File: config.mk
export PLATFORM = asap7
export DESIGN_NAME = button_cmd_gen
export DESIGN_NICKNAME = d
export VERILOG_FILES = /design/src/rtl/button_cmd_gen.sv
export SDC_FILE = /design/constraint.sdc
export NUM_CORES = 1
export LEC_CHECK = 0
export BUFFER_PORTS_ARGS = -buffer_cell BUFx4_ASAP7_75t_R
export CAP_MARGIN = 15
export CORE_MARGIN = 0.5
export CORE_UTILIZATION = 57
export CORNER = BC
export CTS_CLUSTER_SIZE = 28
export DETAILED_ROUTE_END_ITERATION = 16
export GPL_ROUTABILITY_DRIVEN = 0
export PLACE_DENSITY_LB_ADDON = 0.3
export SYNTH_ARGS = -nofsm -noshare
export SYNTH_HDL_FRONTEND = slang
export SYNTH_SLANG_ARGS = --single-unit
File: constraint.sdc
# times in ps, capacitances in fF
create_clock -name i_clk -period 430 [get_ports i_clk]
set_clock_uncertainty 5 [all_clocks]
set_input_delay 21.5 -clock i_clk [delete_from_list [all_inputs] [get_ports i_clk]]
set_output_delay 21.5 -clock i_clk [all_outputs]
set_load 2 [all_outputs]
File: src/rtl/button_cmd_gen.sv
// button_cmd_gen: turns three raw, bouncy push buttons (clear, up, down)
// into clean one-hot single-cycle command pulses for the level FSM.
// It also auto-repeats up/down while they are held.
// Pipeline per bit: 2-flop synchronizer -> debounce -> rising-edge detect.
// Up/down each have a repeat FSM. One arbiter picks the single pulse to emit.
module button_cmd_gen #(
  parameter int DEBOUNCE_CYCLES = 1000000,
  parameter int REPEAT_DELAY    = 50000000,
  parameter int REPEAT_PERIOD   = 10000000,
  parameter int REPEAT_EN       = 1
) (
  input  logic       i_clk,
  input  logic       i_reset,
  input  logic [2:0] i_btnRaw,
  output logic [2:0] o_button,
  output logic [2:0] o_btnLevel
);

  localparam int CW   = $clog2(DEBOUNCE_CYCLES + 1);
  localparam int TMAX = (REPEAT_DELAY > REPEAT_PERIOD) ? REPEAT_DELAY : REPEAT_PERIOD;
  // The timer only ever holds load values up to TMAX-1.
  localparam int TW   = $clog2(TMAX);

  localparam logic [CW-1:0] DB_LAST     = CW'(DEBOUNCE_CYCLES);
  localparam logic [TW-1:0] DELAY_LOAD  = TW'(REPEAT_DELAY - 1);
  localparam logic [TW-1:0] PERIOD_LOAD = TW'(REPEAT_PERIOD - 1);

  typedef enum logic [1:0] {
    IDLE,
    DELAY,
    REPEAT
  } rep_state_e;

  logic [2:0]    sync1;
  logic [2:0]    sync2;
  logic [2:0]    level;
  logic [2:0]    level_q;
  logic [2:0]    press;
  logic [2:0]    evt;
  logic [2:1]    rep_evt;
  logic [CW-1:0] db_cnt [3];

  // Two-flop synchronizer for the asynchronous raw buttons.
  always_ff @(posedge i_clk or posedge i_reset) begin
    if (i_reset) begin
      sync1 <= '0;
      sync2 <= '0;
    end else begin
      sync1 <= i_btnRaw;
      sync2 <= sync1;
    end
  end

  for (genvar g = 0; g < 3; g++) begin : g_debounce
    // Count consecutive cycles that disagree with the stable level.
    // Toggle the level once the count reaches DEBOUNCE_CYCLES.
    always_ff @(posedge i_clk or posedge i_reset) begin
      if (i_reset) begin
        db_cnt[g] <= '0;
        level[g]  <= 1'b0;
      end else if (db_cnt[g] == DB_LAST) begin
        db_cnt[g] <= '0;
        level[g]  <= ~level[g];
      end else if (sync2[g] != level[g]) begin
        db_cnt[g] <= db_cnt[g] + 1'b1;
      end else begin
        db_cnt[g] <= '0;
      end
    end
  end

  // Registered copy of the stable level, used to find rising edges.
  always_ff @(posedge i_clk or posedge i_reset) begin
    if (i_reset) begin
      level_q <= '0;
    end else begin
      level_q <= level;
    end
  end

  assign press      = level & ~level_q;
  assign o_btnLevel = level;

  for (genvar g = 1; g < 3; g++) begin : g_repeat
    rep_state_e    state;
    logic [TW-1:0] timer;
    logic          abort;

    // Leave repeat mode on release, on the opposite direction, or on clear.
    assign abort      = !level[g] || level[3-g] || level[0];
    assign rep_evt[g] = (state != IDLE) && (timer == '0) && !abort;

    // Repeat FSM. It arms only on a press pulse that actually won arbitration.
    always_ff @(posedge i_clk or posedge i_reset) begin
      if (i_reset) begin
        state <= IDLE;
        timer <= '0;
      end else if ((REPEAT_EN == 0) || abort) begin
        state <= IDLE;
        timer <= '0;
      end else begin
        case (state)
          IDLE: begin
            if (evt[g]) begin
              state <= DELAY;
              timer <= DELAY_LOAD;
            end
          end
          DELAY: begin
            if (timer == '0) begin
              state <= REPEAT;
              timer <= PERIOD_LOAD;
            end else begin
              timer <= timer - 1'b1;
            end
          end
          REPEAT: begin
            if (timer == '0) begin
              timer <= PERIOD_LOAD;
            end else begin
              timer <= timer - 1'b1;
            end
          end
          default: begin
            state <= IDLE;
            timer <= '0;
          end
        endcase
      end
    end
  end

  // Fixed-priority arbitration: clear > up > down.
  // Losing events are dropped, and an active clear level mutes up and down.
  always_comb begin
    evt = '0;
    if (press[0]) begin
      evt = 3'b001;
    end else if (!level[0]) begin
      if (press[1] || rep_evt[1]) begin
        evt = 3'b010;
      end else if (press[2] || rep_evt[2]) begin
        evt = 3'b100;
      end
    end
  end

  // Registered command output.
  always_ff @(posedge i_clk or posedge i_reset) begin
    if (i_reset) begin
      o_button <= '0;
    end else begin
      o_button <= evt;
    end
  end

endmodule

# [Word level (Yosys, flattened, before mapping)]
# Index checks and enable logic that the tools add are counted.
[classes] addsub=5 multipliers=0 div=0 n_lt_le_gt_ge=0 n_eq_ne=16 shift=0 muxes=26 n_bitwise=5 reduce_logical=24
[ops] op="two-way mux 26 bit" count=6
[ops] op="two-way mux 20 bit" count=6
[ops] op="one-hot mux 26 bit (2 select lines)" count=2
[ops] op="adder 20 x 1 -> 20 bit, second input constant" count=3
[ops] op="equality test 20 bit, second input constant" count=3
[ops] op="zero test 26 bit" count=2
[ops] op="subtractor 26 x 1 -> 26 bit, second input constant" count=2
[ops] op="two-way mux 2 bit" count=6
[ops] op="two-way mux 3 bit" count=4
[ops] op="!= test 3 bit, second input constant" count=4
[ops] op="one-hot mux 2 bit (3 select lines)" count=2
[ops] op="logical OR 1 bit" count=6
[ops] op="AND reduction 3 bit" count=2
[ops] op="equality test 2 x 1 -> 1 bit, second input constant" count=2
[ops] op="equality test 2 bit, second input constant" count=2
[ops] op="logical AND 1 bit" count=4
[ops] op="zero test 1 bit" count=4
[ops] op="zero test 2 bit" count=2
[ops] op="!= test 2 bit, second input constant" count=2
[ops] op="nonzero test 2 bit" count=2
[ops] op="OR reduction 2 bit" count=2
[ops] op="bitwise AND 3 bit" count=1
[ops] op="!= test 1 bit" count=3
[ops] op="inverter 1 bit" count=3
[ops] op="inverter 3 bit" count=1
[totals] reg_bits=131 latchBits=0 ram_bits=0 romBits=0 inputBits=5 output_inout_bits=6 word_cells=90 mem_count=0

# [Logic depth before layout (Yosys ltp)]
# Gate-level depths: netlist (run 1).
[logic_depth] depth_word=13 mapped_depth=9 mapped_depth_nobuf=6

# [Worst setup path before layout (run 1)]
# OpenSTA, ideal clock, no wires.
[synth_path] path_kind="reg-to-reg" from="reg db_cnt[40] in the netlist's numbering" to="reg db_cnt[57] in the netlist's numbering" setup_time_ps=14.7 arrival_time_ps=250.7 slack_ps=159.6 path_stages_with_launch=7 n_path_buf=0 period_less_slack_ps=270.4 path_cell_list="DFFASRHQNx1 > OR4x2 > OR5x1 > OR5x1 > OR3x2 > XOR2x2 > AND2x2"
[synth_via] elab_chain_cells=3 word_cells_on_any_way=4 classes_between="add/sub (1); eq/ne (1); mux (2)"
[synth_lines] element="start: declaration" line="41" source="logic [CW-1:0] db_cnt [3];"
[synth_lines] element="start signal: indexed assignment" line="65" source="db_cnt[g] <= db_cnt[g] + 1'b1;"
[synth_lines] element="adder 20 x 1 -> 20 bit" line="65"
[synth_lines] element="two-way mux 20 bit" line="64" source="end else if (sync2[g] != level[g]) begin"
[synth_lines] element="two-way mux 20 bit *" line="61" source="end else if (db_cnt[g] == DB_LAST) begin"
# Every way passes the cells marked *; elsewhere a longest branch is shown, timed or not.
# A chain may end at the register's enable or synchronous reset.

# [Final worst setup path (run 1)]
# Ends and elaborated chain as after synthesis.

==> flow_summary.json, run 1 <==
{
  "status": "completed",
  "fillers": 879,
  "via_per_inst": 7.24,
  "critical_path.max_fanout": 6,
  "clk_pin_slew_ps": 13,
  "hp-class": "input port to flip-flop",
  "finalMaxSlewViolations": 0,
  "core_area_sq_um": 175,
  "finalSetupTns_ps": 0,
  "grt_use_total_pct": 10.6,
  "crit_top_cell": "OR5x1",
  "cp-start-kind": "flip-flop",
  "die_h_um": 14.3,
  "p_per_area_mw_per_mm2": 6650,
  "netlist_top_cells_area": "DFFASRHQNx1 (49%), AND3x1 (6.6%), OAI21x1 (5.4%)",
  "fin_nets": 834,
  "path_cells": "OR4x2 > OR5x1 > OR5x1 > OR3x2 > XOR2x2 > AND2x2",
  "grt.overflow.total": 0,
  "grt_pass1_vias": 6159,
  "dp_hpwl_um": 1180,
  "relSlewSlack_pct": 54.3,
  "dpl.cell_count": 894,
  "crit_arrival_ps": 324,
  "cts_max_level": 4,
  "diodes": 0,
  "totalWireLength_um": 1710,
  "rsz0062_at_grt": "no",
  "yosysTopAreaCell": "DFFASRHQNx1",
  "syn_to_final_growth_pct": 14.4,
  "routedWlPerCell_um": 1.82,
  "finalSetupViolCount": 0,
  "ff_latch_area_sq_um": 49.7,
  "fin_cells": 940,
  "yosys_register_bits": 131,
  "drc_errors": 0,
  "worstPathRequired_ps": 472,
  "peakVddDrop_mv": 3.66,
  "drive_above_1_share_pct": 20.4,
  "multiInputGateArea_sq_um": 47.1,
  "cp_num_buf_inv": 0,
  "hold_viol_final": 0,
  "grt_pass1_wl_um": 2890,
  "syn_area_sq_um": 101,
  "root_buffer": "BUFx4",
  "max_cap_violations": 0,
  "synth_warnings": 1,
  "start_util_pct": 57.7,
  "max_freq_ghz": 3.54,
  "clock-sinks": 131,
  "finalCriticalPeriod_ps": 283,
  "worstMarginPinSlew_ps": 146,
  "drt_iter0_drc": 202,
  "critPathTopFamily": "simple AND/OR/NAND/NOR gates",
  "netlist_instances": 675,
  "tritoncts": "built",
  "die_x_um": 14.3,
  "final.period_utilization_pct": 65.7,
  "final_cell_mix": "DFFASRHQNx1 (131), TIEHIx1 (131), AND3x1 (76)",
  "crit_path_end_kind": "flip-flop",
  "vias": 6810,
  "ant_nets": 0,
  "port_buffers": 10,
  "cts.path.max_buffers": 2,
  "clock_latency_ps": 62,
  "synth_top_area_share_pct": 49.2,
  "ys_types": 36,
  "cp_slowest_cell": "DFFASRHQNx1",
  "cpPeakStageDelay_ps": 56,
  "dr.pass1.iters": 3,
  "path_class": "flip-flop to flip-flop",
  "cts_buffers": 17,
  "io_pins": 11,
  "grt_max_degree": 63,
  "rows": 49,
  "p_leak_uw": 0.0581,
  "ys_seq_area_share_pct": 49.2,
  "avgSynthCellArea_sq_um": 0.150,
  "dieArea_sq_um": 205
}
==> synthesized netlist by cell type (all sizes together) <==
library cell	number
AOI22	9
OR4	12
NAND2	48
INV	59
DFFASRHQN	131
AND5	14
OR2	18
AO32	2
TIEHI	1
AND2	36
OAI22	6
NOR2	17
AOI211	1
OA21	26
AOI21	6
OR5	7
AND3	76
NAND3	2
OAI21	47
AO22	2
AOI221	1
XOR2	17
AND4	29
AO21	46
NOR3	2
OA211	4
OR3	28
BUF	22
XNOR2	6
==> logic make-up (layout without fill, tap and decap cells) <==
group | count (synthesis) | in the layout | synth area share, %
other cells | 1 | 131 | 0.0433
compound gates | 150 | 150 | 16.2
simple gates | 289 | 289 | 26.7
buf+inv | 81 | 118 | 4.20
xor+xnor | 23 | 23 | 3.67
flops | 131 | 131 | 49.2
==> per-stage QoR <==
| step | utilization (%) | area (sq um) | total power, uW | hold WS (ps) | worst slack, ps |
|---|---|---|---|---|---|
| after floorplan | - | 107 | 301 | 6.53 | 160 |
| after global placement | 62.4 | 109 | 305 | 22.7 | 154 |
| after detailed placement | 62.5 | 109 | 307 | 22.8 | 150 |
| after CTS | 66.0 | 116 | 775 | 3.89 | 147 |
| after global routing | 66.0 | 116 | 792 | 3.02 | 140 |
| final | 66.0 | 116 | 769 | 5.69 | 147 |
==> repair_timing <==
item,in CTS,in global routing
endpoints found under the hold margin,56,0
resized for setup,0,0
hold buffers,14,0
setup buffers,0,0
==> layer usage <==
layer / vias to the layer above / routed length (um) / track usage [%]
M1: 2560 / - / -
M2: 3833 / 628 / 26.0
M3: 390 / 883 / 21.1
M4: 27 / 168 / 2.56
M5: 0 / 29 / 2.73
M6: 0 / 0 / 0
M7: - / 0 / 0
==> state kept, by name (all words and copies together) (netlist names) <==
| name | flops |
|---|---|
| db_cnt | 60 |
| g_repeat.state | 4 |
| g_repeat.timer | 52 |
| level_q | 3 |
| o_btnLevel | 3 |
| o_button | 3 |
| sync1 | 3 |
| sync2 | 3 |
==> area by class of cell <==
cell class	instances	area share (%)
sequential	131	43.0
multi-input combinational	462	40.7
tie	131	4.96
clock buffer	19	3.22
tap	98	2.47
inverter	59	2.28
timing repair buffer	27	2.19
clock inverter	13	1.20
==> worst reg2reg max path: cells and delay by family (launching register included) <==
| family | cells | stage delay, ps |
|---|---|---|
| XOR/XNOR | 1 | 26 |
| flip-flops | 1 | 56 |
| AND/OR/NAND/NOR | 5 | 182 |
==> final timing paths <==
check,slack [ps],cells after the start,end,start
worst max-delay path,147,6,db_cnt[57]$_DFF_PP0_,db_cnt[40]$_DFF_PP0_
worst min-delay path,6,5,sync1[1]$_DFF_PP0_,i_btnRaw[1]
worst max register to register,147,6,db_cnt[57]$_DFF_PP0_,db_cnt[40]$_DFF_PP0_
worst min register to register,26,1,sync2[0]$_DFF_PP0_,sync1[0]$_DFF_PP0_
max in group asynchronous,301,6,db_cnt[14]$_DFF_PP0_,i_reset
min in group asynchronous,8,4,g_repeat[1].timer[22]$_DFFE_PP0P_,i_reset
==> report_power, final <==
part	switching (uW)	leakage, uW	internal (uW)
registers	4.70	0.0132	261
logic	26.8	0.0405	11.4
clock network	206	0.00440	259
total	237	0.0581	532
Note: power is estimated with default switching activity, not from simulation.
==> run 2, diff against run 1 <==
Settings changed: ABC_AREA set to 1.
Clock period 430 ps to 260 ps, I/O delays scaled along.
==> flow_summary.json, run 2 <==
{
  "r2r-end": "g_repeat[2].timer[3]$_DFFE_PP0P_",
  "netlist_instances": 812,
  "cp-start-kind": "flip-flop",
  "worstPathRequired_ps": 309,
  "hp-class": "input port to async pin",
  "drive_above_1_share_pct": 18.7,
  "final.period_utilization_pct": 96.3,
  "clock-sinks": 131,
  "drt_iter0_drc": 216,
  "clk_pin_slew_ps": 12,
  "ys_types": 33,
  "netlist_top_cells_area": "DFFASRHQNx1 (45%), NAND2x1 (8.9%), INVx1 (5.3%)",
  "p_leak_uw": 0.0671,
  "start_util_pct": 58.0,
  "cts_max_level": 4,
  "placed_cell_area_sq_um": 121,
  "routedWlPerCell_um": 1.57,
  "cts_buffers": 17,
  "clock_latency_ps": 64,
  "max_freq_ghz": 3.99,
  "diodes": 0,
  "rsz0062_at_grt": "no",
  "peakVddDrop_mv": 5.63,
  "crit_path_end_kind": "flip-flop",
  "ant_nets": 0,
  "reg2reg_depth": 11,
  "design_area_sq_um": 128,
  "top_regs": "db_cnt x60, g_repeat.timer x52, g_repeat.state x4",
  "grt_pass1_vias": 6641,
  "p_int_uw": 971,
  "final_common_cell": "INVx1",
  "seqPwrFrac_pct": 32.2,
  "dieArea_sq_um": 222,
  "totalWireLength_um": 1750,
  "finalCriticalPeriod_ps": 250,
  "largest-register": "db_cnt",
  "final_cell_mix": "INVx1 (133), DFFASRHQNx1 (131), TIEHIx1 (131)",
  "p_comb_share_pct": 5.0,
  "hold_viol_final": 0,
  "grt.overflow.total": 0,
  "fin_nets": 1007,
  "status": "completed",
  "syn_to_final_growth_pct": 16.2,
  "synth_top_area_share_pct": 45.0,
  "critical_path.max_fanout": 25,
  "finalSetupViolCount": 0,
  "total_power_uw": 1350,
  "pwr-share-clk_pct": 62.8,
  "p_per_area_mw_per_mm2": 10600,
  "yosys-top-cells-count": "INVx1 (134), DFFASRHQNx1 (131), NAND2x1 (112)",
  "syn_area_sq_um": 110,
  "worstMarginPinSlew_ps": 84.3,
  "synthArstFlopShare_pct": 100,
  "cts.path.max_buffers": 2,
  "finalSetupTns_ps": 0,
  "root_buffer": "BUFx4",
  "dp_hpwl_um": 1260,
  "rows": 51,
  "ff2ff_setup_slack_ps": 10,
  "drc_errors": 0,
  "vias": 7242,
  "crit_arrival_ps": 299,
  "max_cap_violations": 0,
  "die_h_um": 14.9,
  "yosys_register_bits": 131,
  "fillers": 1021,
  "grt_max_degree": 48,
  "grt_pass1_wl_um": 2990,
  "swShare_pct": 28.2,
  "endpoint": "g_repeat[2].timer[3]$_DFFE_PP0P_",
  "tritoncts": "built",
  "ys_seq_area_share_pct": 45.0,
  "io_pins": 11,
  "cp-startpoint": "g_repeat[1].timer[0]$_DFFE_PP0P_",
  "die_x_um": 14.9,
  "yosysTopAreaCell": "DFFASRHQNx1",
  "path_class": "flip-flop to flip-flop",
  "ys.flop_type": "DFFASRHQNx1",
  "switchingPower_uw": 382,
  "synth_warnings": 1,
  "core_area_sq_um": 190,
  "finalMaxSlewViolations": 0,
  "via_per_inst": 6.48,
  "grt_use_total_pct": 10.1,
  "avgSynthCellArea_sq_um": 0.136,
  "yosysMostFrequentCell": "INVx1",
  "dr.pass1.iters": 3,
  "worstReg2RegStart": "g_repeat[1].timer[0]$_DFFE_PP0P_",
  "largest_register_ffs": 60,
  "port_buffers": 10,
  "relSlewSlack_pct": 73.6
}
==> run 2: cell types whose count changed in the layout (fill, tap and decap cells not counted), sizes merged, moves of 10 or more <==
cell / previous run / this run
INV: 71 / 148
NAND2: 48 / 117
OR2: 18 / 5
AOI21: 6 / 31
OR3: 28 / 3
NOR2: 17 / 71
AND4: 29 / 19
BUF: 46 / 76
==> run 2: kinds of logic after synthesis <==
kind of cell,count (synthesis),share of synthesized area (%)
and+or+nand+nor,344,29.4
AOI/OAI and AO/OA,161,15.5
buffers and inverters,151,6.54
DFF,131,45.0
xor gates and xnor gates,24,3.49
other,1,0.0397
==> run 2: what timing repair did <==
item	CTS	global route
setup buffers	0	2
hold buffers	19	0
endpoints found under the setup margin	0	10
resized for setup	0	1
endpoints found under the hold margin	125	0
==> run 2: layout make-up <==
class                           instances  area [sq um]  area share, %
Clock buffer                           23          4.65           3.63
Clock inverter                          9         0.787          0.614
Inverter                              139          6.21           4.85
Multi-Input combinational cell        529          53.4           41.7
Sequential cell                       131          49.7           38.8
Tap cell                              102          2.97           2.32
Tie cell                              131          5.73           4.47
Timing Repair Buffer                   53          4.74           3.70
==> run 2: worst max-delay path, stage by stage (launching register included) <==
cell and delay (ps):
DFFASRHQNx1 51, NAND2x2 22, NOR2x2 19, NAND2x1 15, NOR2x1 14, NAND2x1 17
OAI21x1 11, NOR2x1 13, AOI21x1 15, BUFx10 27, NAND2x1 16, OAI21x1 9
==> run 2: power by group through the flow <==
stage / Clock [uW] / Combinational (uW) / Sequential, uW
2_1_floorplan: 0 / 51.0 / 445
3_3_place_gp: 0 / 60.3 / 445
3_5_place_dp: 0 / 60.4 / 445
4_1_cts: 857 / 66.7 / 435
5_1_grt: 881 / 72.0 / 435
6_report: 850 / 67.4 / 435
==> run 2: per-layer routing <==
layer	routed length [um]	track usage [%]	up-vias
M4	134	2.30	19
M7	0	0	-
M2	703	25.5	4025
M5	22	2.14	0
M6	0	0	0
M1	-	-	2872
M3	890	19.6	326
==> run 2: through the flow <==
step                      utilization, %  worst slack [ps]  hold WS (ps)  std cells
after floorplan                        -              18.7         -1.97        942
after global placement              63.6              16.1          14.2       1064
after CTS                           67.2              7.60          5.47       1115
after global routing                67.3             0.119          4.14       1117
after detailed placement            63.6              11.9          14.3       1064
final                               67.3              9.63          4.23       1117
==> run 2: worst min-delay path by stage <==
stage,start,endpoint,depth (start not counted)
2_1_floorplan,i_btnRaw[0],sync1[0]$_DFF_PP0_,0
3_3_place_gp,i_btnRaw[1],sync1[1]$_DFF_PP0_,1
3_5_place_dp,i_btnRaw[0],sync1[0]$_DFF_PP0_,1
4_1_cts,i_btnRaw[0],sync1[0]$_DFF_PP0_,6
5_1_grt,i_btnRaw[0],sync1[0]$_DFF_PP0_,6
6_report,i_reset,db_cnt[37]$_DFF_PP0_,6
==> run 3, diff against run 2 <==
Settings changed: CTS_BUF_LIST set to BUFx8_ASAP7_75t_R.
==> flow_summary.json, run 3 (same netlist as run 2, synthesis figures left out) <==
{
  "grt_max_degree": 48,
  "clock_latency_ps": 49,
  "final_common_cell": "INVx1",
  "crit_arrival_ps": 289,
  "dp_hpwl_um": 1260,
  "drc_errors": 0,
  "wl_m4_um": 133,
  "worstMarginPinSlew_ps": 90.8,
  "start_util_pct": 58.0,
  "drive_above_1_share_pct": 18.5,
  "hold_viol_final": 0,
  "fillers": 1042,
  "cts.path.max_buffers": 2,
  "status": "completed",
  "clk_pin_slew_ps": 13,
  "largest-register": "db_cnt",
  "finalSetupTns_ps": 0,
  "die_h_um": 14.9,
  "final.period_utilization_pct": 96.9,
  "ant_nets": 0,
  "fin_nets": 1004,
  "grt_pass1_wl_um": 2980,
  "final_core_util_pct": 66.6,
  "dieArea_sq_um": 222,
  "syn_to_final_growth_pct": 15.0,
  "vias": 7214,
  "finalSetupViolCount": 0,
  "final_cell_mix": "INVx1 (133), DFFASRHQNx1 (131), TIEHIx1 (131)",
  "path_class": "flip-flop to flip-flop",
  "r2r-end": "g_repeat[2].timer[6]$_DFFE_PP0P_",
  "finalMaxSlewViolations": 0,
  "io_pins": 11,
  "tritoncts": "built",
  "die_x_um": 14.9,
  "reg2reg_depth": 11,
  "critical_path.max_fanout": 25,
  "cts_buffers": 17,
  "worstPathRequired_ps": 297,
  "routedWlPerCell_um": 1.56,
  "relSlewSlack_pct": 71.6,
  "grt_use_total_pct": 9.98,
  "grt.overflow.total": 0,
  "grt_pass1_vias": 6637,
  "cts_max_level": 4,
  "max_cap_violations": 0,
  "via_per_inst": 6.48,
  "p_leak_uw": 0.0656,
  "cp-start-kind": "flip-flop",
  "port_buffers": 10,
  "root_buffer": "BUFx8",
  "hp-class": "input port to async pin",
  "wl_m3_um": 882,
  "clock-sinks": 131,
  "rsz0062_at_grt": "no",
  "drt_iter0_drc": 211,
  "dr.pass1.iters": 4,
  "ff2ff_setup_slack_ps": 8,
  "rows": 51,
  "worstReg2RegStart": "g_repeat[1].timer[8]$_DFFE_PP0P_",
  "core_area_sq_um": 190,
  "top_regs": "db_cnt x60, g_repeat.timer x52, g_repeat.state x4",
  "totalWireLength_um": 1740,
  "peakVddDrop_mv": 4.41,
  "wl_m2_um": 701,
  "largest_register_ffs": 60,
  "max_freq_ghz": 3.97,
  "finalCriticalPeriod_ps": 252,
  "p_per_area_mw_per_mm2": 9210,
  "crit_path_end_kind": "flip-flop",
  "diodes": 0
}
-- run 3: repair_timing --
action,CTS,global route
setup buffers,0,3
gates resized for setup,0,1
endpoints found under the hold margin,19,0
endpoints found under the setup margin,0,10
hold buffers,15,0
-- run 3: layout make-up --
cell class	count	area (sq um)	share of cell area, %
inverters	139	6.21	4.90
repair buffers	50	4.53	3.57
multi-input cells	529	53.4	42.1
flip-flops and latches	131	49.7	39.1
clock buffers	19	3.32	2.62
clock inverters	13	1.02	0.805
well taps	102	2.97	2.34
tie cells	131	5.73	4.52
-- run 3: power breakdown --
part / switching (uW) / internal [uW]
logic: 48.9 / 17.2
clock network: 313 / 354
registers: 4.14 / 431
total: 366 / 802
-- run 3: worst max path at each step --
stage / startpoint / endpoint / slack [ps] / cells after the start
2_1_floorplan: o_btnLevel[1]$_DFFE_PP0P_ / g_repeat[1].timer[13]$_DFFE_PP0P_ / 19 / 9
3_3_place_gp: g_repeat[1].timer[8]$_DFFE_PP0P_ / g_repeat[2].timer[15]$_DFFE_PP0P_ / 16 / 11
3_5_place_dp: g_repeat[1].timer[8]$_DFFE_PP0P_ / g_repeat[2].timer[2]$_DFFE_PP0P_ / 12 / 11
4_1_cts: g_repeat[1].timer[8]$_DFFE_PP0P_ / g_repeat[2].timer[23]$_DFFE_PP0P_ / 10 / 11
5_1_grt: g_repeat[1].timer[8]$_DFFE_PP0P_ / g_repeat[2].timer[0]$_DFFE_PP0P_ / 2 / 11
6_report: g_repeat[1].timer[8]$_DFFE_PP0P_ / g_repeat[2].timer[6]$_DFFE_PP0P_ / 8 / 11
-- run 3: critical path: stages (launching register included) --
cell and delay, ps:
DFFASRHQNx1 55, NAND2x2 20, NOR2x1 15, NAND2x1 16, NOR2x1 14, NAND2x1 17
OAI21x1 11, NOR2x1 13, AOI21x1 15, BUFx10 25, NAND2x1 17, OAI21x1 10
-- run 3: metrics by stage --
stage | power (uW) | std cells | instance area (sq um) | setup WS [ps] | hold WS, ps
2_1_floorplan | 496 | 942 | 116 | 18.7 | -1.97
3_3_place_gp | 505 | 1064 | 121 | 16.1 | 14.2
3_5_place_dp | 506 | 1064 | 121 | 11.9 | 14.3
4_1_cts | 1180 | 1111 | 127 | 9.84 | 9.87
5_1_grt | 1200 | 1114 | 127 | 1.72 | 9.19
6_report | 1170 | 1114 | 127 | 8.04 | 8.71
-- run 3: metal layers --
| metal | vias to the layer above | part of all wire [%] | track usage [%] |
|---|---|---|---|
| M6 | 0 | 0 | 0 |
| M5 | 0 | 1.4 | 2.19 |
| M1 | 2866 | - | - |
| M2 | 4014 | 40 | 25.2 |
| M4 | 33 | 7.6 | 2.20 |
| M7 | - | 0 | 0 |
| M3 | 301 | 51 | 19.5 |
